===== src/rtl/bcd_2dig_display.sv =====
// Two-digit multiplexed 7-segment driver: latches a BCD digit pair and scans units/tens with blanking gaps.
// Optional feature macro: LEADING_ZERO_BLANK_EN (blank the tens slot when the tens digit is 0).
module bcd_2dig_display #(
  parameter int REFRESH_DIV = 4
) (
  input  logic       clk,
  input  logic       rst_n,
  input  logic       load,
  input  logic [3:0] dig_u,
  input  logic [3:0] dig_d,
  output logic [6:0] seg,
  output logic [1:0] an,
  output logic       err
);

  typedef enum logic [2:0] {
    S_IDLE  = 3'd0,
    S_UNITS = 3'd1,
    S_GAP_U = 3'd2,
    S_TENS  = 3'd3,
    S_GAP_T = 3'd4
  } state_t;

  localparam logic [15:0] CNT_LAST = 16'(REFRESH_DIV - 1);

  state_t      state_r, state_s;
  logic [15:0] cnt_r, cnt_s;
  logic [3:0]  reg_u_r, reg_d_r;
  logic [6:0]  seg_s;
  logic [1:0]  an_s;

  function automatic logic [6:0] enc(input logic [3:0] v);
    logic [6:0] r;
    case (v)
      4'd0:    r = 7'b0111111;
      4'd1:    r = 7'b0000110;
      4'd2:    r = 7'b1011011;
      4'd3:    r = 7'b1001111;
      4'd4:    r = 7'b1100110;
      4'd5:    r = 7'b1101101;
      4'd6:    r = 7'b1111101;
      4'd7:    r = 7'b0000111;
      4'd8:    r = 7'b1111111;
      4'd9:    r = 7'b1101111;
      default: r = 7'b1111001;
    endcase
    return r;
  endfunction

  // State and slot counter registers
  always_ff @(posedge clk) begin
    if (!rst_n) begin
      state_r <= S_IDLE;
      cnt_r   <= 16'd0;
    end else begin
      state_r <= state_s;
      cnt_r   <= cnt_s;
    end
  end

  // Next-state and counter logic; GAP states last exactly one cycle
  always_comb begin
    state_s = state_r;
    cnt_s   = 16'd0;
    case (state_r)
      S_IDLE:  state_s = S_UNITS;
      S_UNITS: begin
        if (cnt_r == CNT_LAST) begin
          state_s = S_GAP_U;
        end else begin
          cnt_s = cnt_r + 16'd1;
        end
      end
      S_GAP_U: state_s = S_TENS;
      S_TENS: begin
        if (cnt_r == CNT_LAST) begin
          state_s = S_GAP_T;
        end else begin
          cnt_s = cnt_r + 16'd1;
        end
      end
      S_GAP_T: state_s = S_UNITS;
      default: state_s = S_IDLE;
    endcase
  end

  // Display drive decoded from the current state and digit registers
  always_comb begin
    seg_s = 7'd0;
    an_s  = 2'b00;
    case (state_r)
      S_UNITS: begin
        an_s  = 2'b01;
        seg_s = enc(reg_u_r);
      end
      S_TENS: begin
`ifdef LEADING_ZERO_BLANK_EN
        if (reg_d_r == 4'd0) begin
          an_s  = 2'b00;
          seg_s = 7'd0;
        end else begin
          an_s  = 2'b10;
          seg_s = enc(reg_d_r);
        end
`else
        an_s  = 2'b10;
        seg_s = enc(reg_d_r);
`endif
      end
      default: begin
        an_s  = 2'b00;
        seg_s = 7'd0;
      end
    endcase
  end

  // Digit capture and registered display outputs; load never affects the scan
  always_ff @(posedge clk) begin
    if (!rst_n) begin
      reg_u_r <= 4'd0;
      reg_d_r <= 4'd0;
      seg     <= 7'd0;
      an      <= 2'b00;
    end else begin
      if (load) begin
        reg_u_r <= dig_u;
        reg_d_r <= dig_d;
      end else begin
        reg_u_r <= reg_u_r;
        reg_d_r <= reg_d_r;
      end
      seg <= seg_s;
      an  <= an_s;
    end
  end

  assign err = (reg_u_r > 4'd9) | (reg_d_r > 4'd9);

endmodule


===== config.mk =====
export PLATFORM = ihp-sg13g2
export DESIGN_NAME = bcd_2dig_display
export DESIGN_NICKNAME = d
export VERILOG_FILES = /design/src/rtl/bcd_2dig_display.sv
export SDC_FILE = /design/constraint.sdc
export NUM_CORES = 1
export LEC_CHECK = 0
export BUFFER_PORTS_ARGS = -buffer_cell sg13g2_buf_2
export CAP_MARGIN = 20
export CORE_ASPECT_RATIO = 0.9
export CORE_UTILIZATION = 35
export CTS_BUF_LIST = sg13g2_buf_4 sg13g2_buf_8 sg13g2_buf_16
export DETAILED_ROUTE_END_ITERATION = 7
export PLACE_DENSITY_LB_ADDON = 0.08
export RECOVER_POWER = 100
export SLEW_MARGIN = 0
export SYNTH_ARGS = -nofsm -noshare
export SYNTH_HDL_FRONTEND = slang
export SYNTH_SLANG_ARGS = --single-unit

===== constraint.sdc =====
create_clock -name clk -period 1.9 [get_ports clk]
set_input_delay 0.285 -clock clk [delete_from_list [all_inputs] [get_ports clk]]
set_output_delay 0.285 -clock clk [all_outputs]
set_load 0.005 [all_outputs]

==> results of run 1 <==
[logic make-up after synthesis]
| group | synth area share, % |
|---|---|
| other | 0.172 |
| and+or+nand+nor | 20.6 |
| DFF | 58.0 |
| muxes | 4.73 |
| xor gates and xnor gates | 5.16 |
| buffers and inverters | 4.69 |
| AOI/OAI and AO/OA | 6.66 |
[cells in the mapped netlist, types with 2 or more instances]
cell	instances	area share, %
nor3_1	4	0.86
nor2_1	30	5.2
buf_4	2	0.69
a22oi_1	4	1.0
o21ai_1	12	2.6
a21o_1	3	0.90
nand4_1	9	2.3
and2_1	12	2.6
nand2_2	2	0.52
xor2_1	2	0.69
buf_8	2	1.1
nand2_1	20	3.4
mux2_1	11	4.7
inv_1	14	1.8
a21oi_1	10	2.1
nand3_1	3	0.64
and3_1	2	0.60
buf_1	5	0.86
dfrbpq_1	50	58
nand2b_1	6	1.3
nor4_1	8	2.1
xnor2_1	13	4.5
[routing by layer]
| metal | wire length [um] | global-route usage [%] | share of wire, % |
|---|---|---|---|
| Metal4 | 29 | 0 | 0.48 |
| Metal2 | 2920 | 8.59 | 49 |
| Metal3 | 3060 | 8.39 | 51 |
| Metal5 | 0 | 0 | 0 |
[worst max-delay path by stage]
| stage | start | endpoint | slack (ps) | depth (start not counted) |
|---|---|---|---|---|
| detailed placement | load | flop | 630 | 7 |
| finish | cnt_r[5] | cnt_r[4] | 650 | 5 |
| floorplan | load | flop | 840 | 6 |
| global route | cnt_r[1] | cnt_r[15] | 470 | 5 |
| global placement | load | flop | 630 | 7 |
| CTS | cnt_r[12] | cnt_r[4] | 610 | 5 |
[stage by stage]
stage,power [mW],setup slack (ps),util (%),instances,hold WS (ps)
6_report,1.98,655,41.3,315,283
5_1_grt,2.06,467,41.3,315,277
4_1_cts,2.01,608,41.6,315,265
3_5_place_dp,1.59,626,40.2,300,292
3_3_place_gp,1.59,631,40.2,300,291
2_1_floorplan,1.56,841,-,278,282
[power groups by stage]
stage	combinational, mW	clock, mW	sequential, mW
after floorplan	0.0806	0	1.48
after global placement	0.108	0	1.49
after detailed placement	0.108	0	1.49
after CTS	0.109	0.437	1.47
after global routing	0.120	0.476	1.47
final	0.104	0.414	1.47
[final cells by class]
type                    instances  area (um2)
clock buffers                   9         131
repair buffers                 32         249
clock inverters                 6        32.7
flip-flops and latches         50        2450
inverters                      14        76.2
fillers                       767        6900
multi-input cells             154        1560
tie cells                      50         363
[placed cells by master (no fill, tap or decap)]
cell type  netlist  final
mux2_1          11     11
and2_1          12     12
o21ai_1         12     12
xor2_1           2      2
nor4_2           1      1
inv_1           14     20
nand4_1          9      9
a21o_1           3      3
nand2_1         20     22
buf_2            1      9
a21oi_1         10     10
dfrbpq_1        50     50
and3_1           2      2
xnor2_1         13     13
and4_1           1      1
nor3_1           4      4
nand2b_1         6      6
a22oi_1          4      4
nor4_1           8      8
nor2b_1          1      1
buf_1            5     23
tiehi            1     50
nand3_1          3      3
nor2_1          30     30
buf_4            2      9
[critical path, stage by stage (launching register included)]
cell and delay (ps):
dfrbpq_1 220, nor4_2 170, nand4_1 220, o21ai_1 220, buf_1 210, nor2_1 80
==> results.md, run 1 <==
- Status: finished clean
- N_diodes: 0
- Port bufs: 20
- Clk slew on worst S/H paths: 50 ps
- YS warnings: 1
- CP required: roughly 2000 ps
- NumNets Final: about 320
- Leak: roughly 440 nW
- Clock sinks: 50
- Tcrit/Tclk final: 65.5%
- All-layer global routing usage: 4.25%
- Fin crit period: 1250 ps
- Initial Util: a little over a third
- CTS resizes: 0
- GPL Wtd Cong: 0.463
- Pin count of the biggest net entering global routing: 9
- Setup crit end kind: flop
- Reported net switching power: 300 uW
- Seq pwr share: 73.9%
- Total negative slack: 0 ps
- Clk pwr share: 20.8%
- Tap Count: 0
- Initial antenna violation count: 0
- Internal power: 1.68 mW
- Share of power burned in combinational logic: under 10%
- Post-route cell area: 0.00486 mm2
- DP Area: about 0.0047 mm2
- Detail Route Antenna Nets: 0
- Max VDD drop: roughly 0.003 V
- Main synth FF type: dfrbpq_1
- Crit Path Category: reg -> reg
- Vias: 1610
- Worst Hold Depth: 3
- Die area: roughly 0.021 mm2
- Rel. slew slack: approximately nine tenths
- Fmax achieved: ~800 MHz
- # IOs: 21
- Die height: 139 um
- Final WL: 6010 um
- Share of cells above drive strength 1: 6.03%
- Worst Skew: a little under 5 ps
- Flops & latches, synth: 50
- Vias in the first global route: 1795
- H-tree depth: 3
- Reg2Reg Depth: 5
- Mapped Area: 0.00422 mm2
- DRC viols: 0
- RSZ-0062 raised after global routing: no
- Final Hold Vio Count: 0
- CP arrival: 1360 ps
- Max Cap Viol: 0
- GRT Residual Overflow: 0
- Die W: 151 um
- PD cells: 408 mW/mm2
- Area Overhead vs Synth: 15.1%
- Min-Delay Path Class: in -> reg
- Root buffer cell: buf_4
- Register area share after synthesis: 58.0%
- Core box area: 0.0118 mm2
- Slew @ Worst Pin: approximately 270 ps
- Sw Ratio: 15.1%
- Via density: 5.11
- Max-fanout violation count: 0
- Kind of start point of the critical path: flop
- Max Buffers Root-to-Sink: 2
- TritonCTS clock tree: done
- Pre-antenna DRT Iters: 4
- Post-CTS Hold Fix Bufs: 0
- Avg WL per Cell: 19.1 um
- First-pass GRT wire length: 9900 um
- DRT iter0 DRCs: 64
- RR Endpoint: cnt_r[4]
- # rows: 27
- Num CTS Buffers: 9
- Hold EP: reg_u_r[3]
- DP Wirelength: 4560 um
- R2r setup slk: roughly 650 ps
- Post-CTS setup buffers: 0
- Final Max Slew Viols: 0
- Post-Syn Instances: 229
- Yosys cell types: 27
- Avg Inst Size Synth: between 15 and 20 um2
- Min-delay src: rst_n
- Worst R2R Start: cnt_r[5]
- Final setup viols: 0
- CP max FO: 8
- Worst-Skew Late Latency: approximately 230 ps
Note: power is estimated with default switching activity, not from simulation.
==> inputs of run 2 (changes only) <==
- clock period: 1.9 -> 1.1 ns (I/O delays scaled with it)
==> run 2 against run 1 <==
Sequential share of layout area is 1.8 points lower. Count of clock-buffer cells in the layout is the same. Combinational power is 87% higher. Global-route usage shrank 0.13 points. Critical path type unchanged.
==> results.md, run 2 (same netlist as run 1, synthesis figures left out) <==
- Status: finished clean
- Rel. slew slack: 92.4% (+3.3 points)
- CP required: 1220 ps (-800 ps)
- First-pass GRT wire length: 9480 um (-4.2%)
- Final Max Slew Viols: 0 (unchanged)
- Die W: 151 um (unchanged)
- Placed insts: 313 (+4.3%)
- Fin crit period: 1020 ps (-221 ps)
- DRT iter0 DRCs: 35 (-45%)
- Slew @ Worst Pin: 191 ps (-83.2 ps)
- # rows: 27 (unchanged)
- Detail Route Antenna Nets: 0 (unchanged)
- Worst Hold Depth: 3 (unchanged)
- Vias: 1615 (+0.31%)
- Buf+Inv Stages, Crit Path: 1 (unchanged)
- Min-Delay Path Class: in -> reg
- DP Wirelength: 4600 um (+0.97%)
- NumNets Final: 336 (+4.3%)
- Post-Layout Cell Count: 329 (+4.4%)
- CP delay by family, top: simple AND/OR/NAND/NOR gates
- Hold EP: state_r[0]
- CP arrival: 1140 ps (-220 ps)
- Worst-Skew Late Latency: 230 ps (about the same)
- H-tree depth: 3 (unchanged)
- WHS: 132 ps (-151 ps)
- DRC viols: 0 (unchanged)
- Power Total: 3.44 mW (+73%)
- RR Endpoint: cnt_r[11]
- Vias in the first global route: 1664 (-7.3%)
- TritonCTS clock tree: done
- Tcrit/Tclk final: 93.1% (+28 points)
- CP max stage delay: 200 ps (-20 ps)
- Initial Util: 35.9% (unchanged)
- N_diodes: 0 (unchanged)
- Commonest non-fill, non-tap cells in the layout: dfrbpq_1 (50), tiehi (50), nor2_1 (30)
- Max-fanout violation count: 0 (unchanged)
- Die area: 0.0210 mm2 (unchanged)
- Leak: 433 nW (-1.2%)
- Max Buffers Root-to-Sink: 2 (unchanged)
- Initial antenna violation count: 0 (unchanged)
- GRT Residual Overflow: 0 (unchanged)
- Final worst slack: 75.6 ps (-579 ps)
- Worst-path cell chain: nor4_2 > nand4_1 > o21ai_1 > buf_2 > nor2_1
- Clk slew on worst S/H paths: 50 ps (about the same)
- GPL Wtd Cong: 0.473 (+2.1%)
- Tap Count: 0 (unchanged)
- Avg WL per Cell: 18.2 um (-4.6%)
- Final setup viols: 0 (unchanged)
- Clock sinks: 50 (unchanged)
- Fin util: 42.9% (+1.6 points)
- Area Overhead vs Synth: 19.5%
- Final Hold Vio Count: 0 (unchanged)
- Core box area: 0.0118 mm2 (unchanged)
- Min-delay src: rst_n
- R2r setup slk: 80 ps (-580 ps)
- Final WL: 5980 um (-0.40%)
- Port bufs: 20 (unchanged)
- Max Cap Viol: 0 (unchanged)
- # IOs: 21 (unchanged)
- Worst R2R Start: cnt_r[4]
- All-layer global routing usage: 4.12% (-0.13 points)
- Max VDD drop: 0.00719 V (+140%)
- Root buffer cell: buf_4
- Crit Path Category: reg -> reg
- Die height: 139 um (unchanged)
- Setup crit end kind: flop
- Worst Skew: 5.01 ps (+0.0896 ps)
- Pin count of the biggest net entering global routing: 9 (unchanged)
- Num CTS Buffers: 9 (unchanged)
- Pre-antenna DRT Iters: 4 (unchanged)
- Fmax achieved: 976 MHz (+22%)
- Reg2Reg Depth: 5 (unchanged)
- PD cells: 682 mW/mm2 (+67%)
- CP max FO: 8 (unchanged)
- Via density: 4.91 (-4.0%)
- DP Worst Slack: 41.2 ps (-584 ps)
- Slowest-stage cell, CP: dfrbpq_1
- Share of cells above drive strength 1: 9.12% (+3.1 points)
- Kind of start point of the critical path: flop
==> run 2: cell types whose count changed in the layout (fill, tap and decap cells not counted), sizes merged <==
cell and change:
buf +14
==> run 2: layout make-up <==
| cell class | instances | area (um2) |
|---|---|---|
| Clock buffer | 9 | 131 |
| Clock inverter | 6 | 32.7 |
| Fill cell | 747 | 6710 |
| Inverter | 14 | 76.2 |
| Multi-Input combinational cell | 154 | 1580 |
| Sequential cell | 50 | 2450 |
| Tie cell | 50 | 363 |
| Timing Repair Buffer | 46 | 412 |
==> run 2: worst reg2reg max path, stage by stage (launching register included) <==
cell      delay [ps]
dfrbpq_1         200
nor4_2           190
nand4_1          160
o21ai_1          150
buf_2            160
nor2_1            60
==> run 2: per-stage QoR <==
step	instance area (um2)	setup TNS [ps]
global route	5040	-20.7
detailed placement	4870	0
CTS	5040	0
finish	5040	0
global placement	4870	0
floorplan	4580	0
==> run 2: per-layer routing <==
layer | global-route usage, % | share of wire [%] | vias to the layer above | wire, um
Metal5 | 0 | 0 | - | 0
Metal4 | 0 | 0.50 | 0 | 30
Metal3 | 8.03 | 50 | 6 | 2990
Metal2 | 8.44 | 50 | 656 | 2960
Metal1 | - | - | 953 | -
==> run 2: report_power, final <==
part | internal [mW] | switching [mW] | total (mW)
registers | 2.51 | 0.0175 | 2.53
clock network | 0.318 | 0.396 | 0.714
logic | 0.0877 | 0.107 | 0.194
==> run 2: timing repair <==
| item | 4_1_cts | 5_1_grt |
|---|---|---|
| hold buffers | 0 | 0 |
| setup endpoints to repair | 0 | 17 |
| setup buffers | 0 | 1 |
| gates resized for setup | 0 | 3 |
| hold endpoints to repair | 0 | 0 |
==> run 2: worst max path at each step <==
stage                     slack, ps          to  depth (start not counted)      start
after floorplan                 100   cnt_r[12]                          6   cnt_r[5]
after global placement           30  state_r[1]                          4  cnt_r[14]
after detailed placement         40        flop                          7       load
after CTS                        30  state_r[1]                          4  cnt_r[14]
after global routing            -10   cnt_r[11]                          5   cnt_r[4]
final                            80   cnt_r[11]                          5   cnt_r[4]
==> inputs of run 3 (changes only) <==
- CELL_PAD_IN_SITES_DETAIL_PLACEMENT: default -> 0
- CELL_PAD_IN_SITES_GLOBAL_PLACEMENT: default -> 1
- CORE_ASPECT_RATIO: 0.9 -> default
==> run 3 against run 2 <==
Flip-flop and latch count stayed put. Sequential share of layout area is 0.22 points lower. Cell count is 0.61% higher. Clock power is 1% higher. Largest cell class unchanged.
==> results.md, run 3 (same netlist as run 1, synthesis figures left out) <==
- Sw Ratio: 15.4% (+0.27 points)
- Min-delay src: rst_n
- Vias in the first global route: 1815 (+9.1%)
- Slew @ Worst Pin: 175 ps (-15.8 ps)
- Fmax achieved: 916 MHz (-6.2%)
- Routed wl Metal4: 75 um (+150%)
- Pre-antenna DRT Iters: 4 (unchanged)
- CP arrival: 1210 ps (+70 ps)
- All-layer global routing usage: 4.24% (+0.12 points)
- Tap Count: 0 (unchanged)
- Crit Path Category: reg -> reg
- DRC viols: 0 (unchanged)
- Internal power: 2.92 mW (about the same)
- Power Total: 3.45 mW (+0.37%)
- Via density: 5.05 (+2.8%)
- Slowest-stage cell, CP: dfrbpq_2
- Final Hold Vio Count: 0 (unchanged)
- Core box area: 0.0116 mm2 (-1.5%)
- Fin crit period: 1090 ps (+67.3 ps)
- Reported net switching power: 531 uW (+2.2%)
- Most common cell after layout, fill and taps aside: tiehi
- Metal2 WL: 2860 um (-3.6%)
- Worst Hold Depth: 3 (unchanged)
- Clock sinks: 50 (unchanged)
- Detail Route Antenna Nets: 0 (unchanged)
- # IOs: 21 (unchanged)
- Initial antenna violation count: 0 (unchanged)
- Port bufs: 20 (unchanged)
- Hold EP: state_r[0]
- Num CTS Buffers: 9 (unchanged)
- Clk pwr share: 21.0% (+0.2 points)
- DRT iter0 DRCs: 58 (+66%)
- Final Max Slew Viols: 0 (unchanged)
- Area Overhead vs Synth: 20.4%
- Routed length on Metal3: 3070 um (+2.8%)
- Share of power burned in combinational logic: 5.7% (about the same)
- First-pass GRT wire length: 10100 um (+6.5%)
- Pin count of the biggest net entering global routing: 9 (unchanged)
- Kind of start point of the critical path: flop
- Final WL: 6010 um (+0.42%)
- Initial Util: 36.4% (+0.54 points)
- CP delay by family, top: simple AND/OR/NAND/NOR gates
- H-tree depth: 3 (unchanged)
- Setup crit end kind: flop
- CP max stage delay: 200 ps (about the same)
- Max Cap Viol: 0 (unchanged)
- Commonest non-fill, non-tap cells in the layout: tiehi (50), dfrbpq_1 (46), buf_1 (31)
- Die area: 0.0210 mm2 (about the same)
- PD cells: 679 mW/mm2 (-0.39%)
- Max VDD drop: 0.00751 V (+4.5%)
- Die height: 145 um (+4.0%)
- Tcrit/Tclk final: 99.2% (+6.1 points)
- Top Layer Used: Metal5
- Worst-Skew Late Latency: 230 ps (about the same)
- RSZ-0062 raised after global routing: yes
- RR Endpoint: cnt_r[14]
- TritonCTS clock tree: done
- Leak: 416 nW (-4.1%)
- Die W: 145 um (-3.9%)
- Buf+Inv Stages, Crit Path: 1 (unchanged)
- Worst-path cell chain: nor4_2 > nand4_1 > o21ai_1 > buf_2 > nor2_1
- Total negative slack: 0 ps (unchanged)
- WHS: 134 ps (+1.39 ps)
- Rel. slew slack: 93.0% (+0.63 points)
- CP max FO: 5 (-3)
- Worst Skew: 5.53 ps (+0.519 ps)
- Max Buffers Root-to-Sink: 2 (unchanged)
- R2r setup slk: 8 ps (-70 ps)
- NumNets Final: 338 (+0.60%)
- Fin util: 43.9% (+0.97 points)
- Max-fanout violation count: 0 (unchanged)
- Status: finished clean
- GRT Residual Overflow: 0 (unchanged)
- Final setup viols: 0 (unchanged)
- DP Wirelength: 4620 um (+0.45%)
- Seq pwr share: 73.3% (-0.3 points)
- Worst R2R Start: cnt_r[5]
- CP required: 1220 ps (about the same)
- GPL Wtd Cong: 0.480 (+1.6%)
- Reg2Reg Depth: 5 (unchanged)
- FILL cells: 746 (-0.13%)
- # rows: 28 (+3.7%)
- Post-CTS Hold Fix Bufs: 0 (unchanged)
- N_diodes: 0 (unchanged)
- Share of cells above drive strength 1: 11.5% (+2.4 points)
- Root buffer cell: buf_4
- Min-Delay Path Class: in -> reg
- Clk slew on worst S/H paths: 50 ps (about the same)
- Avg WL per Cell: 18.2 um (-0.19%)
- Vias: 1671 (+3.5%)
==> run 3: per-stage QoR <==
stage	area, um2	setup slack (ps)	instances
floorplan	4580	103	278
global placement	4860	-11.5	312
detailed placement	4860	-8.94	312
CTS	5030	6.53	327
global route	5080	-48.3	331
finish	5080	8.32	331
==> run 3: power groups by stage <==
stage | registers, mW | clock network, mW | logic [mW]
after floorplan | 2.56 | 0 | 0.139
after global placement | 2.56 | 0 | 0.203
after detailed placement | 2.56 | 0 | 0.201
after CTS | 2.53 | 0.766 | 0.202
after global routing | 2.53 | 0.838 | 0.227
final | 2.53 | 0.723 | 0.198
==> run 3: worst max path at each step <==
stage | from | to | slack [ps] | cells after the start
CTS | cnt_r[4] | cnt_r[11] | 7 | 5
finish | cnt_r[5] | cnt_r[14] | 8 | 5
global placement | cnt_r[13] | state_r[1] | -10 | 4
detailed placement | cnt_r[13] | state_r[1] | -9 | 4
floorplan | cnt_r[5] | cnt_r[12] | 100 | 6
global route | cnt_r[5] | cnt_r[1] | -50 | 5
==> run 3: metal layers <==
metal   up-vias  track usage [%]
Metal4        3                0
Metal1      959                -
Metal2      699             9.64
Metal5        -                0
Metal3       10             7.53
==> run 3: area by class of cell <==
cell class	count	area (um2)	share of cell area, %
Multi-Input combinational cell	154	1600	31.5
Inverter	14	76.2	1.50
Tie cell	50	363	7.14
Timing Repair Buffer	48	425	8.35
Clock inverter	6	32.7	0.643
Clock buffer	9	131	2.57
Sequential cell	50	2460	48.3
==> run 3: what timing repair did <==
action | 4_1_cts | 5_1_grt
endpoints found under the setup margin | 10 | 17
resized for setup | 1 | 12
pin swaps | 1 | 8
setup buffers | 0 | 4
==> run 3: worst min-delay path, cell delays in order <==
cell	delay (ps)
buf_2	90
inv_1	40
a21oi_1	30
